File: src/rtl/game_pkg.sv
// game_pkg: shared encodings for the rock-paper-scissors round controller.
//   move_t    : 2-bit player move code (ROCK, PAPER, SCISSORS, ILLEGAL)
//   result_t  : 2-bit round verdict (TIE, P1_WIN, P2_WIN)
//   pw_t      : 2-bit match winner code for the finish logic (NONE, DRAW, P1, P2)
//   state_t   : round sequencer states
package game_pkg;

  typedef enum logic [1:0] {
    ROCK     = 2'b00,
    PAPER    = 2'b01,
    SCISSORS = 2'b10,
    ILLEGAL  = 2'b11
  } move_t;

  typedef enum logic [1:0] {
    TIE    = 2'b00,
    P1_WIN = 2'b10,
    P2_WIN = 2'b11
  } result_t;

  typedef enum logic [1:0] {
    NONE = 2'b00,
    DRAW = 2'b01,
    P1   = 2'b10,
    P2   = 2'b11
  } pw_t;

  typedef enum logic [2:0] {
    IDLE  = 3'd0,
    WAIT  = 3'd1,
    JUDGE = 3'd2,
    CHECK = 3'd3,
    DONE  = 3'd4
  } state_t;

endpackage

File: src/rtl/rps_judge.sv
// rps_judge: combinational verdict for one rock-paper-scissors round.
//   move_a  in  2  first player's move (game_pkg::move_t encoding)
//   move_b  in  2  second player's move
//   outcome out 2  TIE, P1_WIN (move_a wins) or P2_WIN (move_b wins)
// An illegal move forfeits the round to the opponent; two illegal moves tie.
module rps_judge
  import game_pkg::*;
(
  input  logic [1:0] move_a,
  input  logic [1:0] move_b,
  output logic [1:0] outcome
);

  always_comb begin
    // NOTE: default first, so every path assigns outcome and no latch is inferred.
    outcome = TIE;
    if (move_a == ILLEGAL && move_b == ILLEGAL) begin
      outcome = TIE;
    end else if (move_a == ILLEGAL) begin
      outcome = P2_WIN;
    end else if (move_b == ILLEGAL) begin
      outcome = P1_WIN;
    end else if (move_a == move_b) begin
      outcome = TIE;
    end else begin
      case ({move_a, move_b})
        {PAPER, ROCK}, {SCISSORS, PAPER}, {ROCK, SCISSORS}: outcome = P1_WIN;
        default:                                             outcome = P2_WIN;
      endcase
    end
  end

endmodule

File: src/rtl/game_round_ctrl.sv
// game_round_ctrl: two-player rock-paper-scissors match sequencer.
// Collects one move per player per round (valid/ready), judges the round,
// keeps round/win/lose counters from player 1's view and detects match end.
//   clk, reset          rising-edge clock, asynchronous active-high reset
//   start               begin a new match (sampled only in IDLE or DONE)
//   p1_valid/p1_move    player 1 move offer; p1_ready accepts it
//   p2_valid/p2_move    player 2 move offer; p2_ready accepts it
//   busy                high while a match is in progress (WAIT/JUDGE/CHECK)
//   round, win, lose    4-bit counters
//   result_valid        one-cycle pulse after each judged round
//   result              last verdict (00 tie, 10 p1, 11 p2), held
//   fin, printwinner    match finished flag and winner code (00/10/11/01)
// Optional build macro TIE_REPLAY_EN: tied rounds are replayed and not counted,
// and the match-end check is skipped after a tie.
module game_round_ctrl #(
  parameter int WIN_TARGET = 3,
  parameter int MAX_ROUNDS = 5
) (
  input  logic       clk,
  input  logic       reset,
  input  logic       start,
  input  logic       p1_valid,
  input  logic [1:0] p1_move,
  output logic       p1_ready,
  input  logic       p2_valid,
  input  logic [1:0] p2_move,
  output logic       p2_ready,
  output logic       busy,
  output logic [3:0] round,
  output logic [3:0] win,
  output logic [3:0] lose,
  output logic       result_valid,
  output logic [1:0] result,
  output logic       fin,
  output logic [1:0] printwinner
);

  import game_pkg::*;

  localparam logic [3:0] WIN_T = 4'(WIN_TARGET);
  localparam logic [3:0] MAX_R = 4'(MAX_ROUNDS);

  state_t     state;
  logic [1:0] p1_lat;
  logic [1:0] p2_lat;
  logic       p1_got;
  logic       p2_got;
  logic [1:0] verdict;

  rps_judge u_judge (
    .move_a  (p1_lat),
    .move_b  (p2_lat),
    .outcome (verdict)
  );

  // NOTE: every register, including the latched moves, is reset so a reset
  // mid-round leaves nothing behind for the next match.
  always_ff @(posedge clk or posedge reset) begin
    if (reset) begin
      state        <= IDLE;
      p1_lat       <= ROCK;
      p2_lat       <= ROCK;
      p1_got       <= 1'b0;
      p2_got       <= 1'b0;
      p1_ready     <= 1'b0;
      p2_ready     <= 1'b0;
      busy         <= 1'b0;
      round        <= 4'd0;
      win          <= 4'd0;
      lose         <= 4'd0;
      result_valid <= 1'b0;
      result       <= TIE;
      fin          <= 1'b0;
      printwinner  <= NONE;
    end else begin
      // NOTE: non-blocking assignments throughout, so every branch below reads
      // the pre-edge register values regardless of statement order.
      result_valid <= 1'b0;
      unique case (state)
        IDLE, DONE: begin
          if (start) begin
            round       <= 4'd0;
            win         <= 4'd0;
            lose        <= 4'd0;
            result      <= TIE;
            printwinner <= NONE;
            fin         <= 1'b0;
            busy        <= 1'b1;
            p1_ready    <= 1'b1;
            p2_ready    <= 1'b1;
            state       <= WAIT;
          end
        end

        WAIT: begin
          if (p1_valid && p1_ready) begin
            p1_lat   <= p1_move;
            p1_got   <= 1'b1;
            p1_ready <= 1'b0;
          end
          if (p2_valid && p2_ready) begin
            p2_lat   <= p2_move;
            p2_got   <= 1'b1;
            p2_ready <= 1'b0;
          end
          // Transition on the edge after the second latch: the judge then sees
          // stable registered moves for a whole cycle.
          if (p1_got && p2_got) begin
            state <= JUDGE;
          end
        end

        JUDGE: begin
          result       <= verdict;
          result_valid <= 1'b1;
          p1_got       <= 1'b0;
          p2_got       <= 1'b0;
          p1_lat       <= ROCK;
          p2_lat       <= ROCK;
          if (verdict == P1_WIN) win  <= win + 4'd1;
          if (verdict == P2_WIN) lose <= lose + 4'd1;
`ifdef TIE_REPLAY_EN
          if (verdict == TIE) begin
            p1_ready <= 1'b1;
            p2_ready <= 1'b1;
            state    <= WAIT;
          end else begin
            round <= round + 4'd1;
            state <= CHECK;
          end
`else
          round <= round + 4'd1;
          state <= CHECK;
`endif
        end

        CHECK: begin
          if (win == WIN_T || lose == WIN_T || round == MAX_R) begin
            state <= DONE;
            fin   <= 1'b1;
            busy  <= 1'b0;
            if (win == WIN_T)       printwinner <= P1;
            else if (lose == WIN_T) printwinner <= P2;
            else if (win > lose)    printwinner <= P1;
            else if (lose > win)    printwinner <= P2;
            else                    printwinner <= DRAW;
          end else begin
            p1_ready <= 1'b1;
            p2_ready <= 1'b1;
            state    <= WAIT;
          end
        end

        default: state <= IDLE;
      endcase
    end
  end

endmodule

File: config.mk
export PLATFORM = asap7
export DESIGN_NAME = game_round_ctrl
export DESIGN_NICKNAME = d
export VERILOG_FILES = /design/src/rtl/game_pkg.sv /design/src/rtl/rps_judge.sv /design/src/rtl/game_round_ctrl.sv
export SDC_FILE = /design/constraint.sdc
export NUM_CORES = 1
export LEC_CHECK = 0
export BUFFER_PORTS_ARGS = -buffer_cell BUFx4_ASAP7_75t_R
export CAP_MARGIN = 20
export CORE_UTILIZATION = 60
export CORNER = WC
export CTS_CLUSTER_SIZE = 10
export DETAILED_ROUTE_END_ITERATION = 16
export GPL_ROUTABILITY_DRIVEN = 0
export PLACE_DENSITY = 0.94
export RECOVER_POWER = 25
export SETUP_SLACK_MARGIN = 20.0
export SYNTH_ARGS = -nofsm -noshare
export SYNTH_HDL_FRONTEND = slang
export SYNTH_SLANG_ARGS = --single-unit
File: constraint.sdc
# times in ps, capacitances in fF
create_clock -name clk -period 890 [get_ports clk]
set_input_delay 89 -clock clk [delete_from_list [all_inputs] [get_ports clk]]
set_output_delay 89 -clock clk [all_outputs]
set_load 5 [all_outputs]
File: asap7_excerpts/config.mk
# Excerpt of asap7/config.mk
# A value set with ?= is a default, which the design's own settings replace.
export DONT_USE_CELLS          = *x1p*_ASAP7* *xp*_ASAP7*
export DONT_USE_CELLS          += SDF* ICG*
export IO_PLACER_H             ?= M4
export IO_PLACER_V             ?= M5
export PLACE_DENSITY ?= 0.60
export MIN_ROUTING_LAYER       ?= M2
export MIN_CLK_ROUTING_LAYER   ?= M4
export MAX_ROUTING_LAYER       ?= M7
File: asap7_excerpts/tech.lef
# Excerpt of asap7/lef/asap7_tech_1x_201209.lef
LAYER M2
  TYPE ROUTING ;
  DIRECTION HORIZONTAL ;
  WIDTH 0.018 ;
  PITCH 0.045 0.036 ;
END M2
LAYER M3
  TYPE ROUTING ;
  DIRECTION VERTICAL ;
  PITCH 0.036 ;
  WIDTH 0.018 ;
END M3
LAYER M4
  TYPE ROUTING ;
  DIRECTION HORIZONTAL ;
  PITCH 0.048 ;
  WIDTH 0.024 ;
END M4
LAYER M5
  TYPE ROUTING ;
  DIRECTION VERTICAL ;
  PITCH 0.048 ;
  WIDTH 0.024 ;
END M5
LAYER M6
  TYPE ROUTING ;
  DIRECTION HORIZONTAL ;
  PITCH 0.064 ;
  WIDTH 0.032 ;
END M6
LAYER M7
  TYPE ROUTING ;
  DIRECTION VERTICAL ;
  PITCH 0.064 ;
  WIDTH 0.032 ;
  TYPE ROUTING ;
  DIRECTION VERTICAL ;
END M7
# Excerpt of asap7/lef/asap7sc7p5t_28_R_1x_220121a.lef
SITE asap7sc7p5t
  CLASS CORE ;
  SIZE 0.054 BY 0.270 ;
END asap7sc7p5t
File: asap7_excerpts/setRC.tcl
# Excerpt of asap7/setRC.tcl
# Resistance in kohm and capacitance in fF, per um of wire. Final timing uses extracted values instead.
set_layer_rc -layer M2 -resistance 4.62311E-02 -capacitance 1.84542E-01
set_layer_rc -layer M3 -resistance 3.63251E-02 -capacitance 1.53955E-01
set_layer_rc -layer M4 -resistance 2.03083E-02 -capacitance 1.89434E-01
set_layer_rc -layer M5 -resistance 1.93005E-02 -capacitance 1.71593E-01
set_layer_rc -layer M6 -resistance 1.18619E-02 -capacitance 1.76146E-01
set_layer_rc -layer M7 -resistance 1.25311E-02 -capacitance 1.47030E-01
set_wire_rc -signal -resistance 3.23151E-02 -capacitance 1.73323E-01
set_wire_rc -clock -resistance 5.13971E-02 -capacitance 1.44549E-01
File: asap7_excerpts/cells.lib
/* Parts of the Liberty data used for synthesis and timing (excerpt, values as in the source). It
   holds, for a selection of cell families, the type with the most total area after synthesis of run
   1. It also covers part of the worst setup path after synthesis of run 1. Delay tables are given
   for some arcs of that path. Further tables are examples, with their first few index points only.
   All files have the units and conditions of the first. Other cells, attributes and tables are
   omitted. */
/* asap7/lib/NLDM/asap7sc7p5t_AO_RVT_SS_nldm_211120.lib.gz */
library (asap7sc7p5t_AO_RVT_SS_nldm_211120) {
  delay_model : table_lookup;
  capacitive_load_unit (1,ff);
  leakage_power_unit : "1pW";
  time_unit : "1ps";
  voltage_unit : "1V";
  nom_temperature : 100;
  nom_voltage : 0.63;
  operating_conditions (PVT_0P63V_100C) {
    process : 1;
    temperature : 100;
    voltage : 0.63;
  }
  cell (AO21x1_ASAP7_75t_R) {
    area : 0.08748;
    leakage_power () {
      value : 1595.57;
    }
    pin (Y) {
      direction : output;
      function : "(A1 * A2) + (B)";
    }
    pin (A1) {
      direction : input;
      capacitance : 0.514506;
      rise_capacitance : 0.514506;
      fall_capacitance : 0.50706;
    }
    pin (A2) {
      direction : input;
      capacitance : 0.528252;
      rise_capacitance : 0.528014;
      fall_capacitance : 0.528252;
    }
    pin (B) {
      direction : input;
      capacitance : 0.529141;
      rise_capacitance : 0.525341;
      fall_capacitance : 0.529141;
    }
  }
}
/* asap7/lib/NLDM/asap7sc7p5t_INVBUF_RVT_SS_nldm_220122.lib.gz */
library (asap7sc7p5t_INVBUF_RVT_SS_nldm_211120) {
  lu_table_template (delay_template_7x7_x1) {
    variable_1 : input_net_transition;
    variable_2 : total_output_net_capacitance;
  }
  cell (BUFx3_ASAP7_75t_R) {
    area : 0.08748;
    pin (Y) {
      direction : output;
      function : "A";
      timing () {
        related_pin : "A";
        timing_sense : positive_unate;
        timing_type : combinational;
        cell_rise (delay_template_7x7_x1) {
          index_1 ("5, 10, 20, 40, 80, 160, 320");
          index_2 ("1.44, 2.88, 5.76, 11.52, 23.04, 46.08, 92.16");
          values ( \
            "21.6123, 25.3873, 32.0785, 44.7256, 69.5331, 118.873, 217.384", \
            "23.3848, 27.1437, 33.8478, 46.5008, 71.3093, 120.657, 219.173", \
            "27.1431, 30.8771, 37.5719, 50.2205, 75.0318, 124.384, 222.905", \
            "33.8486, 37.6256, 44.2903, 56.9299, 81.7746, 131.14, 229.669", \
            "43.5504, 47.4832, 54.324, 67.0602, 91.8163, 141.166, 239.709", \
            "57.0291, 61.3566, 68.4197, 81.1013, 105.991, 155.123, 253.688", \
            "75.1665, 80.082, 87.7301, 100.672, 125.284, 174.562, 273.628" \
          );
        }
      }
    }
    pin (A) {
      direction : input;
      capacitance : 0.587707;
      rise_capacitance : 0.587656;
      fall_capacitance : 0.587707;
    }
  }
  cell (INVx1_ASAP7_75t_R) {
    area : 0.04374;
    leakage_power () {
      value : 707.158;
    }
    pin (Y) {
      direction : output;
      function : "!A";
    }
    pin (A) {
      direction : input;
      capacitance : 0.578766;
      rise_capacitance : 0.578766;
      fall_capacitance : 0.578112;
    }
  }
}
/* asap7/lib/NLDM/asap7sc7p5t_OA_RVT_SS_nldm_211120.lib.gz */
library (asap7sc7p5t_OA_RVT_SS_nldm_211120) {
  lu_table_template (delay_template_7x7_x1) {
    variable_1 : input_net_transition;
    variable_2 : total_output_net_capacitance;
  }
  cell (OA21x2_ASAP7_75t_R) {
    area : 0.10206;
    leakage_power () {
      value : 2495.68;
    }
    pin (Y) {
      direction : output;
      function : "(A1 * B) + (A2 * B)";
      timing () {
        related_pin : "A1";
        timing_sense : positive_unate;
        timing_type : combinational;
        cell_rise (delay_template_7x7_x1) {
          index_1 ("5, 10, 20, 40, 80, 160, 320");
          index_2 ("1.44, 2.88, 5.76, 11.52, 23.04, 46.08, 92.16");
          values ( \
            "30.1973, 35.9995, 46.1266, 65.0827, 102.224, 176.124, 323.655", \
            "31.7284, 37.5386, 47.669, 66.6202, 103.766, 177.669, 325.215", \
            "35.1807, 40.9632, 51.1013, 70.0567, 107.191, 181.087, 328.617", \
            "41.7221, 47.4843, 57.5448, 76.5011, 113.65, 187.568, 335.124", \
            "52.1148, 57.9889, 68.2096, 87.2238, 124.394, 198.317, 345.894", \
            "66.5878, 72.7347, 82.9906, 102.009, 139.286, 213.206, 360.793", \
            "86.1749, 92.9303, 103.567, 122.737, 159.909, 234.004, 381.746" \
          );
        }
      }
    }
    pin (A1) {
      direction : input;
      capacitance : 0.513005;
      rise_capacitance : 0.508331;
      fall_capacitance : 0.513005;
    }
    pin (A2) {
      direction : input;
      capacitance : 0.542924;
      rise_capacitance : 0.542924;
      fall_capacitance : 0.542145;
    }
    pin (B) {
      direction : input;
      capacitance : 0.531608;
      rise_capacitance : 0.531608;
      fall_capacitance : 0.525547;
    }
  }
}
/* asap7/lib/NLDM/asap7sc7p5t_SEQ_RVT_SS_nldm_220123.lib */
library (asap7sc7p5t_SEQ_RVT_SS_nldm_220123) {
  power_lut_template (passive_power_template_7x1) {
    variable_1 : input_transition_time;
  }
  cell (DFFASRHQNx1_ASAP7_75t_R) {
    area : 0.37908;
    leakage_power () {
      value : 4004.39;
    }
    pin (QN) {
      direction : output;
      function : "IQN";
    }
    pin (CLK) {
      direction : input;
      capacitance : 0.433982;
      rise_capacitance : 0.433982;
      fall_capacitance : 0.433396;
      internal_power () {
        when : "(!D * !RESETN * !SETN * !QN)";
        rise_power (passive_power_template_7x1) {
          index_1 ("5, 10");
          values ( \
            "0.212268, 0.210696" \
          );
        }
      }
    }
    pin (D) {
      direction : input;
      capacitance : 0.527811;
      rise_capacitance : 0.527811;
      fall_capacitance : 0.521693;
    }
    pin (RESETN) {
      direction : input;
      capacitance : 0.704025;
      rise_capacitance : 0.704025;
      fall_capacitance : 0.701066;
    }
    pin (SETN) {
      direction : input;
      capacitance : 1.02641;
      rise_capacitance : 1.02641;
      fall_capacitance : 1.0259;
    }
    ff (IQN,IQNN) {
      clear : "!SETN";
      clocked_on : "CLK";
      next_state : "!D";
      preset : "!RESETN";
    }
  }
}
/* asap7/lib/NLDM/asap7sc7p5t_SIMPLE_RVT_SS_nldm_211120.lib.gz */
library (asap7sc7p5t_SIMPLE_RVT_SS_nldm_211120) {
  lu_table_template (delay_template_7x7_x1) {
    variable_1 : input_net_transition;
    variable_2 : total_output_net_capacitance;
  }
  cell (AND4x1_ASAP7_75t_R) {
    area : 0.10206;
    pin (Y) {
      direction : output;
      function : "(A * B * C * D)";
      timing () {
        related_pin : "D";
        timing_sense : positive_unate;
        timing_type : combinational;
        cell_rise (delay_template_7x7_x1) {
          index_1 ("5, 10, 20, 40, 80, 160, 320");
          index_2 ("0.72, 1.44, 2.88, 5.76, 11.52, 23.04, 46.08");
          values ( \
            "43.3914, 49.9069, 60.9127, 80.4772, 117.769, 191.556, 338.79", \
            "44.5257, 51.027, 62.0362, 81.602, 118.901, 192.684, 339.922", \
            "46.4281, 52.9465, 63.9305, 83.499, 120.806, 194.587, 341.828", \
            "49.7909, 56.275, 67.2258, 86.797, 124.097, 197.876, 345.118", \
            "55.1889, 61.8948, 73.0476, 92.7274, 130.075, 203.869, 351.122", \
            "63.6365, 70.4757, 81.997, 101.987, 139.692, 213.554, 360.796", \
            "76.2122, 83.6439, 95.6035, 116.203, 154.206, 228.543, 376.109" \
          );
        }
      }
    }
    pin (A) {
      direction : input;
      capacitance : 0.553061;
      rise_capacitance : 0.552403;
      fall_capacitance : 0.553061;
    }
    pin (B) {
      direction : input;
      capacitance : 0.510941;
      rise_capacitance : 0.510941;
      fall_capacitance : 0.502132;
    }
    pin (C) {
      direction : input;
      capacitance : 0.507309;
      rise_capacitance : 0.507309;
      fall_capacitance : 0.496968;
    }
    pin (D) {
      direction : input;
      capacitance : 0.526481;
      rise_capacitance : 0.526481;
      fall_capacitance : 0.514802;
    }
  }
}
# Word level (Yosys, flattened, before mapping)
# Index checks and enable logic that the tools add are counted.
# Widths: inputs -> output; s select.
[totals] regBits=30 in_bits=9 output_inout_bits=21
[classes] addsub=3 order_cmp=2 n_eq_ne=23 mux=43 n_reduce_logical=22
[op_table] cell="$mux 2" n=12
[op_table] cell="$pmux 4 s2" n=3
[op_table] cell="$ne 2x2->1 const B" n=8
[op_table] cell="$pmux 2 s2" n=4
[op_table] cell="$add 4x1->4 const B" n=3
[op_table] cell="$eq 4x2->1 const B" n=3
[op_table] cell="$mux 4" n=3
[op_table] cell="$pmux 3 s4" n=1
[op_table] cell="$mux 1" n=11
[op_table] cell="$mux 3" n=3
[op_table] cell="$reduce_and 3->1" n=3
[op_table] cell="$eq 2x2->1 const B" n=4
[op_table] cell="$eq 4x3->1 const B" n=2
[op_table] cell="$gt 4x4->1" n=2
[op_table] cell="$pmux 1 s2" n=4
[op_table] cell="$reduce_and 2->1" n=4
[op_table] cell="$reduce_and 4->1" n=2
[op_table] cell="$eq 3x2->1 const B" n=2
[op_table] cell="$pmux 1 s3" n=2
[op_table] cell="$reduce_bool 2->1" n=3
[op_table] cell="$eq 4x4->1 const B" n=1
[op_table] cell="$logic_and 1x1->1" n=4
[op_table] cell="$eq 3x1->1 const B" n=1
[op_table] cell="$eq 3x3->1 const B" n=1
[op_table] cell="other kinds (6)" n=7

# Depth between registers and ports, before layout
# Gate-level depths: netlist of run 1.
[depth] depth_word=10 ltp_mapped=7 mapped_depth_nobuf=6

# Modules after synthesis
# A second synthesis of run 1 with hierarchy kept.
[hier_totals] hier_cells=182 hier_area_um2=24.946
[modules_own_cells] module="game_round_ctrl" instances=1 cells_per_inst=171 area_per_inst_um2=23.867 seq_area_each_um2=11.372
[modules_own_cells] module="rps_judge" instances=1 cells_per_inst=11 area_per_inst_um2=1.079 seq_area_each_um2=0.000

# Worst setup path after synthesis of run 1
# No wires, ideal clock.
[synth_path] kind="flip-flop to flip-flop" from="register round[2]" to="register printwinner[0]" t_arrival_ps=364.6 setup_slack_ps=492.4 stages_incl_launch_ff=7 path_buffers=1 path_cell_list="DFFASRHQNx1 > INVx2 > AND4x2 > OA21x2 > AND4x1 > AO32x1 > BUFx3"
[synth_via] elab_chain_cells=4
[synth_rtl] element="start: declaration" line="game_round_ctrl.sv:29" text="output logic [3:0] round,"
[synth_rtl] element="start signal: assignment" line="game_round_ctrl.sv:132" text="round <= round + 4'd1;"
[synth_rtl] element="$eq 4x3->1" line="game_round_ctrl.sv:138" text="if (win == WIN_T || lose == WIN_T || round == MAX_R) begin"
[synth_rtl] element="$logic_or 1x1->1" line="game_round_ctrl.sv:138"
[synth_rtl] element="$ne 2x2->1 (no source line)"
[synth_rtl] element="$reduce_and 3->1 (no source line)"
[synth_rtl] element="end signal: assignment" line="game_round_ctrl.sv:142" text="if (win == WIN_T) printwinner <= P1;"
[synth_rtl] element="end signal: assignment" line="game_round_ctrl.sv:143" text="else if (lose == WIN_T) printwinner <= P2;"
[synth_rtl] element="end signal: assignment" line="game_round_ctrl.sv:144" text="else if (win > lose) printwinner <= P1;"
[synth_rtl] element="end: declaration" line="game_round_ctrl.sv:35" text="output logic [1:0] printwinner"
# Every way passes these cells.
# A chain may end at the register's enable or synchronous reset.

# Worst setup path in the final report of run 1
[layout_path] from="register state[2]" to="register win[1]"
[layout_via] elab_chain_cells=4 elab_cells_between_ends=9 cone_classes="eq/ne (4); mux (1); reduce/logical (4)"
[layout_rtl] element="start: declaration" line="game_round_ctrl.sv:43" text="state_t state;"
[layout_rtl] element="start signal: assignment" line="game_round_ctrl.sv:60" text="state <= IDLE;"
[layout_rtl] element="start signal: assignment" line="game_round_ctrl.sv:91" text="state <= WAIT;"
[layout_rtl] element="start signal: assignment" line="game_round_ctrl.sv:109" text="state <= JUDGE;"
[layout_rtl] element="$eq 3x3->1 or $logic_not 3->1 (tied branches)" line="game_round_ctrl.sv:79" text="unique case (state)"
[layout_rtl] element="$reduce_or 2->1" line="game_round_ctrl.sv:79"
[layout_rtl] element="$ne 2x2->1 (no source line) or $reduce_bool 2->1 (tied branches)"
[layout_rtl] element="$reduce_and 3->1 (no source line)"
[layout_rtl] element="end signal: assignment" line="game_round_ctrl.sv:120" text="if (verdict == P1_WIN) win <= win + 4'd1;"
[layout_rtl] element="end: declaration" line="game_round_ctrl.sv:30" text="output logic [3:0] win,"
# Several ways; a longest one is shown, not always the timed one.

# Use of the excerpt's cells after synthesis of run 1
[synth_cells_by_type] cell_type="DFFASRHQNx1" n=30 area_um2=11.372
[synth_cells_by_type] cell_type="AO21x1" n=20 area_um2=1.750
[synth_cells_by_type] cell_type="INVx1" n=27 area_um2=1.181
[synth_cells_by_type] cell_type="OA21x2" n=11 area_um2=1.123
[synth_cells_by_type] cell_type="AND4x1" n=5 area_um2=0.510
[synth_cells_by_type] cell_type="BUFx3" n=2 area_um2=0.175
[synth_cells_by_type] cell_type="other types (30)" n=94 area_um2=10.031
[synth_cells_by_type] cell_type="all cells" n=189 area_um2=26.142

# Cell delays on the worst setup path before layout of run 1
# No wires, ideal clock.
[synth_path_start] kind="flip-flop to flip-flop" launch_clock_arrival_ps=0.0
[synth_path_arcs] cell_type="DFFASRHQNx1" pins="CLK to QN" edge_in_out="rise to fall" input_slew_ps=0.0 load_cap_fF=4.04 cell_delay_ps=110.3 out_arrival_ps=110.3
[synth_path_arcs] cell_type="INVx2" pins="A to Y" edge_in_out="fall to rise" input_slew_ps=71.0 load_cap_fF=5.52 cell_delay_ps=45.1 out_arrival_ps=155.4
[synth_path_arcs] cell_type="AND4x2" pins="D to Y" edge_in_out="rise to rise" input_slew_ps=55.4 load_cap_fF=2.04 cell_delay_ps=64.1 out_arrival_ps=219.5
[synth_path_arcs] cell_type="OA21x2" pins="A1 to Y" edge_in_out="rise to rise" input_slew_ps=31.3 load_cap_fF=2.05 cell_delay_ps=41.3 out_arrival_ps=260.8
[synth_path_arcs] cell_type="AND4x1" pins="D to Y" edge_in_out="rise to rise" input_slew_ps=23.5 load_cap_fF=0.37 cell_delay_ps=43.9 out_arrival_ps=304.7
[synth_path_arcs] cell_type="AO32x1" pins="B2 to Y" edge_in_out="rise to rise" input_slew_ps=18.4 load_cap_fF=0.59 cell_delay_ps=35.0 out_arrival_ps=339.7
[synth_path_arcs] cell_type="BUFx3" pins="A to Y" edge_in_out="rise to rise" input_slew_ps=20.5 load_cap_fF=0.53 cell_delay_ps=24.9 out_arrival_ps=364.6
[synth_path_end] t_arrival_ps=364.6 t_required_ps=857.0 setup_slack_ps=492.4

==> results of run 1 <==
[power by group through the flow]
| stage | sequential (mW) | clock [mW] | combinational [mW] |
|---|---|---|---|
| floorplan | 0.0502 | 0 | 0.0706 |
| global placement | 0.0527 | 0 | 0.0815 |
| detailed placement | 0.0532 | 0 | 0.0824 |
| CTS | 0.0523 | 0.0227 | 0.0828 |
| global route | 0.0533 | 0.0237 | 0.0862 |
| finish | 0.0524 | 0.0226 | 0.0826 |
[sequential cells by signal (all words and copies together) (netlist names)]
signal and cells:
result_valid 1, p2_got 1, lose 4, p1_lat 2
p2_ready 1, printwinner 2, result 2, state 3
fin 1, p1_ready 1, p1_got 1, p2_lat 2
busy 1, round 4, win 4
[cell families after synthesis]
| kind of cell | Yosys count | share of synthesized area |
|---|---|---|
| buffers and inverters | 41 | 0.0887 |
| flip-flops | 30 | 0.435 |
| XOR/XNOR | 6 | 0.0368 |
| other | 1 | 0.00167 |
| AO/OA/AOI/OAI | 58 | 0.248 |
| adder cells (fa/ha/maj) | 1 | 0.00502 |
| AND/OR/NAND/NOR | 52 | 0.185 |
[layout by cell type, fill, tap and decap left out, drive strengths merged, types with 2 or more instances in the layout]
cell and n:
BUF 36, INV 35, DFFASRHQN 30, TIEHI 30, AO21 20, AND3 12, OA21 11, AND2 9
OR3 7, OAI21 6, AND4 6, AO32 5, NAND2 5, AOI21 5, OR2 5, XOR2 4
OA211 4, NOR2 4, AO22 2, XNOR2 2, OR4 2, AO31 2
[metal layers]
layer,share of wire,wire (um),track usage,vias to the layer above
M5,0.019,9,0.0247,0
M4,0.12,58,0.0269,19
M1,-,-,-,732
M6,0,0,0,0
M7,0,0,0,-
M3,0.51,240,0.165,146
M2,0.35,163,0.173,1054
[area by class of cell]
class / instances / area (um^2) / share of cell area
clock inverter: 1 / 0.0875 / 0.00274
sequential: 30 / 11.4 / 0.357
tie: 30 / 1.31 / 0.0412
timing repair buffer: 29 / 2.96 / 0.0929
inverter: 34 / 1.59 / 0.0499
tap: 48 / 1.40 / 0.0439
multi-input combinational: 117 / 12.4 / 0.389
clock buffer: 7 / 0.744 / 0.0233
[per-stage QoR]
stage / total power [mW] / worst slack (ps) / instance area [um^2]
after floorplan: 0.121 / 492 / 27.4
after global placement: 0.134 / 464 / 31.1
after detailed placement: 0.136 / 453 / 31.1
after CTS: 0.158 / 447 / 31.9
after global routing: 0.163 / 433 / 31.9
final: 0.158 / 445 / 31.9
[worst max-delay path, stage by stage (launching register included)]
cell	delay (ps)
DFFASRHQNx1	113
INVx1	38
OR3x2	70
INVx2	71
AND2x2	57
AND3x1	37
OA21x2	32
[how the worst min path moves through the flow]
| stage | end | slack [ps] |
|---|---|---|
| 2_1_floorplan | p2_got$_DFFE_PP0P_ | 81 |
| 3_3_place_gp | p2_got$_DFFE_PP0P_ | 84 |
| 3_5_place_dp | p2_got$_DFFE_PP0P_ | 86 |
| 4_1_cts | p1_lat[0]$_DFFE_PP0P_ | 52 |
| 5_1_grt | p1_lat[0]$_DFFE_PP0P_ | 48 |
| 6_report | p1_lat[0]$_DFFE_PP0P_ | 53 |
==> impl_results.md, run 1 <==
* Avg WL per Cell at 1.59 um
* Iteration-0 DRC Markers at 30
* Area Growth Syn to Fin at 21.9%
* Pint at around 90 uW
* Worst hold path cell count at 2
* Post-route insts no fill at ~300
* Reg2reg setup slack at about 440 ps
* Most used DFF post-synth: DFFASRHQNx1
* Routed via count at 1951
* Nets@finish at around 260
* RR Endpoint: win[1]$_DFFE_PP0P_
* Die width at between 8 and 9 um
* Pleak at ~360 nW
* Hold Vio Cnt, Final at 0
* Post-Place Cells at 288
* WHS at around 53 ps
* Synth Area per Inst at about 0.14 um^2
* Clk Latency, worst-skew pair at 75 ps
* Share of post-route cells with drive strength above 1 at 0.347
* Fill count at 210
* Post-CTS setup buffers at 0
* Min Tclk post-route at 445 ps
* Worst R2R Path Depth at 6
* Num CTS Buffers at 5
* Largest area contributor in the netlist: DFFASRHQNx1
* Capture point of the critical path: win[1]$_DFFE_PP0P_
* Synth Warn # at 1
* Switching Power at approximately 67 uW
* Worst slew margin at -0.244
* Worst clock skew at ~6.9 ps
* RSZ-0062 raised after global routing: no
* Setup CP Type: reg -> reg
* CTS tree: done
* Max Cap Violations at 0
* Drt drc at 0
* PortBufs at 29
* First-pass DRT Iterations at 2
* Clk sinks at 30
* Most frequent cells after synthesis: DFFASRHQNx1, INVx1, AO21x1, AND3x1, OA21x2
* Post-Syn Area at 26.1 um^2
* Post-DP HPWL at between 300 and 400 um
* Crit. End Element: flop
* Fin crit share at 0.500
* Diodes inserted at 0
* Combinational Power Share at 0.524
* Global Route Usage Sum at 0.0802
* Core footprint at between 40 and 50 um^2
* First-pass GRT wire length at approximately 780 um
* CTS Root Cell: BUFx2
* Std-Cell Rows at 24
* Clock power share at 0.144
* Hold_buf cts at 0
* Pin count of the biggest net entering global routing at 31
* DRT antenna net count at 0
* Startpoint Class: flop
* Worst Tran Pin Value at ~400 ps
* CTS Buffer Depth at 2
* Cell with the most instances after synthesis: DFFASRHQNx1
* Worst r2r src: state[2]$_DFFE_PP0P_
* Sequential share of the synthesized area at 0.435
* Post_cts resized at 0
* Top cell type's share of synthesized area at 0.435
* Die area at approximately 74 um^2
* Fmax at 2250 MHz
* Die height at 8.60 um
* Starting Density at 0.617
* Sequential power share at 0.332
* Switching share of power at 0.423
* Worst path required time at about 940 ps
* DR vias/cell at about 6.6
* H-tree Lvls at 2
* CP startpoint: state[2]$_DFFE_PP0P_
* Max VDD drop at between 1 and 1.5 mV
* Hold Crit Class: in -> reg
* FF+latch count, synth at 30
* Setup violations, final at 0
* Async SR Flop Fraction at 1.00
* Worst hold start: p1_move[0]
* WL final at ~470 um
* CP arrival at just under 500 ps
* Failing checks: slew limit
* Largest fanout on the critical path at 24
* Total negative setup slack at 0 ps
* Mapped Cells at between 150 and 200
* # IOs at 30
* Pwr Density at 4950 nW/um^2
* CTS clock-pin slew for the worst setup and hold paths at 46 ps
* GRT Residual Overflow at 0
* Top cells by area, synth: DFFASRHQNx1, AO21x1, INVx1
* Status: complete, but fails checks
* Fin. max-slew vios at 31
* Yosys cell types at 36
* Utilization after layout at 0.753
* Vias in the first global route at 1777
Power figures use the tool's default switching activity.
==> inputs of run 2 (changes only) <==
--- a/config.mk
+++ b/config.mk
@@ -7,12 +7,12 @@
 export LEC_CHECK = 0
 export BUFFER_PORTS_ARGS = -buffer_cell BUFx4_ASAP7_75t_R
 export CAP_MARGIN = 20
-export CORE_UTILIZATION = 60
+export CORE_UTILIZATION = 57
 export CORNER = WC
 export CTS_CLUSTER_SIZE = 10
 export DETAILED_ROUTE_END_ITERATION = 16
 export GPL_ROUTABILITY_DRIVEN = 0
-export PLACE_DENSITY = 0.94
+export PLACE_DENSITY = 0.91
 export RECOVER_POWER = 25
 export SETUP_SLACK_MARGIN = 20.0
 export SYNTH_ARGS = -nofsm -noshare
==> constraint.sdc (replaced) <==
# times in ps, capacitances in fF
create_clock -name clk -period 430 [get_ports clk]
set_input_delay 43 -clock clk [delete_from_list [all_inputs] [get_ports clk]]
set_output_delay 43 -clock clk [all_outputs]
set_load 5 [all_outputs]
==> run 2 against run 1 <==
Compared with the run above: the run still ends with slew limit unresolved; flip-flop and latch count is the same; final cell count up 5.7%; via count increased by 3.8%; routed wire length rose by 6.4%; count of clock-buffer cells in the layout increased by 1; sequential share of layout area decreased by 1.3 points; cell area is 3.9% higher; core utilization up 1.0 points; register-to-register slack got worse by 410 ps; global-route usage grew 0.56 points; worst setup slack worse by 410 ps; critical endpoint is now round[3]$_DFFE_PP0P_; largest cell class unchanged.
==> impl_results.md, run 2 (synthesis gave the netlist of run 1 again) <==
* Status: complete, but fails checks
* Failing checks: slew limit
* Global Route Usage Sum at 0.0859 (+0.00562)
* Die height at 8.77 um (+2.0%)
* Vias in the first global route at 1909 (+7.4%)
* Fin crit share at 0.926 (+0.425)
* Core footprint at 43.4 um^2 (+2.5%)
* H-tree Lvls at 2 (unchanged)
* CTS clock-pin slew for the worst setup and hold paths at 45 ps (about the same)
* Pleak at 386 nW (+6.1%)
* CTS tree: done
* Setup CP Type: reg -> reg
* Avg WL per Cell at 1.60 um (+0.59%)
* Share of post-route cells with drive strength above 1 at 0.389 (+0.0419)
* Worst path required time at 476 ps (-463 ps)
* Post-route insts no fill at 313 (+5.7%)
* Max Cap Violations at 0 (unchanged)
* Utilization after layout at 0.763 (+0.0104)
* # IOs at 30 (unchanged)
* Crit. End Element: flop
* Die width at 8.77 um (+2.0%)
* Min Tclk post-route at 398 ps (-47.3 ps)
* Std-Cell Rows at 24 (unchanged)
* Power Total at 336 uW (+110%)
* Post-Place Cells at 302 (+4.9%)
* Num CTS Buffers at 5 (unchanged)
* Nets@finish at 273 (+6.6%)
* CTS Buffer Depth at 2 (unchanged)
* GRT Residual Overflow at 0 (unchanged)
* Largest fanout on the critical path at 17 (-29%)
* Diodes inserted at 0 (unchanged)
* Fmax at 2510 MHz (+12%)
* Post_cts resized at 0 (unchanged)
* Startpoint Class: flop
* PortBufs at 29 (unchanged)
* Worst slew margin at -0.223 (+0.0210)
* Worst clock skew at 7.34 ps (+0.472 ps)
* Hold Vio Cnt, Final at 0 (unchanged)
* Post-DP HPWL at 395 um (+9.5%)
* RSZ-0062 raised after global routing: no
* Die area at 76.9 um^2 (+4.0%)
* Commonest cells after routing, fill and taps aside: DFFASRHQNx1, TIEHIx1, BUFx4
* Post-CTS setup buffers at 0 (unchanged)
* First-pass DRT Iterations at 3 (+1)
* Multi-input gate area at 12.4 um^2 (unchanged)
* Pwr Density at 10100 nW/um^2 (+110%)
* Fill count at 217 (+3.3%)
* Total negative setup slack at 0 ps (unchanged)
* Max VDD drop at 2.11 mV (+91%)
* WL final at 501 um (+6.4%)
* Routed via count at 2026 (+3.8%)
* Storage element area at 11.4 um^2 (unchanged)
* Hold Crit Class: in -> reg
* CTS Root Cell: BUFx2
* Iteration-0 DRC Markers at 30 (unchanged)
* Clk Latency, worst-skew pair at 75 ps (about the same)
* DR vias/cell at 6.47 (-1.8%)
* Biggest regs: lose (4), round (4), win (4)
* DRT antenna net count at 0 (unchanged)
* Worst Tran Pin Value at 391 ps (-6.71 ps)
* CP arrival at 444 ps (-51 ps)
* First-pass GRT wire length at 839 um (+8.3%)
* Pin count of the biggest net entering global routing at 31 (unchanged)
* Fin. max-slew vios at 31 (unchanged)
* Drt drc at 0 (unchanged)
* WHS at 8.95 ps (-43.6 ps)
* Area Growth Syn to Fin at 26.7%
* Clk sinks at 30 (unchanged)
* Setup violations, final at 0 (unchanged)
* Starting Density at 0.602 (-0.0149)
-- run 2: path summary, 6_finish.rpt --
| path | cells after the start | slack [ps] | start | end |
|---|---|---|---|---|
| setup / recovery | 6 | 32 | state[0]$_DFFE_PP0P_ | round[3]$_DFFE_PP0P_ |
| hold / removal | 2 | 9 | p2_move[0] | p2_lat[0]$_DFFE_PP0P_ |
| setup reg to reg | 6 | 32 | state[0]$_DFFE_PP0P_ | round[3]$_DFFE_PP0P_ |
| hold reg to reg | 1 | 86 | p2_got$_DFFE_PP0P_ | p2_got$_DFFE_PP0P_ |
| max in group asynchronous | 2 | 275 | reset | win[2]$_DFFE_PP0P_ |
| min in group asynchronous | 2 | 81 | reset | result[0]$_DFFE_PP0P_ |
-- run 2: final cells by class --
| class | instances | share of cell area |
|---|---|---|
| Sequential cell | 30 | 0.343 |
| Tap cell | 48 | 0.0423 |
| Timing Repair Buffer | 46 | 0.127 |
| Inverter | 34 | 0.0480 |
| Clock buffer | 8 | 0.0247 |
| Tie cell | 30 | 0.0396 |
| Multi-Input combinational cell | 117 | 0.375 |
-- run 2: critical path, stage by stage, from the launching register on --
cell and delay (ps):
DFFASRHQNx1 99, INVx2 22, OR3x2 70, INVx2 56, BUFx3 57, AO21x1 32
OA21x2 31
-- run 2: timing repair --
item	CTS	global route
hold buffers	0	3
endpoints found under the hold margin	0	3
endpoints found under the setup margin	0	0
-- run 2: per-layer routing --
metal  track usage  part of all wire  wire, um  vias up
M7               0                 0         0        -
M3           0.178              0.53       264      135
M1               -                 -         -      766
M6               0                 0         0        0
M4          0.0349              0.10        52       17
M2           0.177              0.34       169     1108
M5          0.0281             0.028        14        0
-- run 2: power by group --
| group | total (mW) | switching [mW] | internal, mW |
|---|---|---|---|
| sequential | 0.0984 | 0.0172 | 0.0812 |
| clock | 0.0462 | 0.0215 | 0.0247 |
| combinational | 0.191 | 0.101 | 0.0895 |
-- run 2: stage by stage --
step	setup WS (ps)	cell area (um^2)
floorplan	32.4	27.4
global placement	50.1	32.1
detailed placement	41.6	32.1
CTS	34.6	32.9
global route	22.1	33.1
finish	31.9	33.1
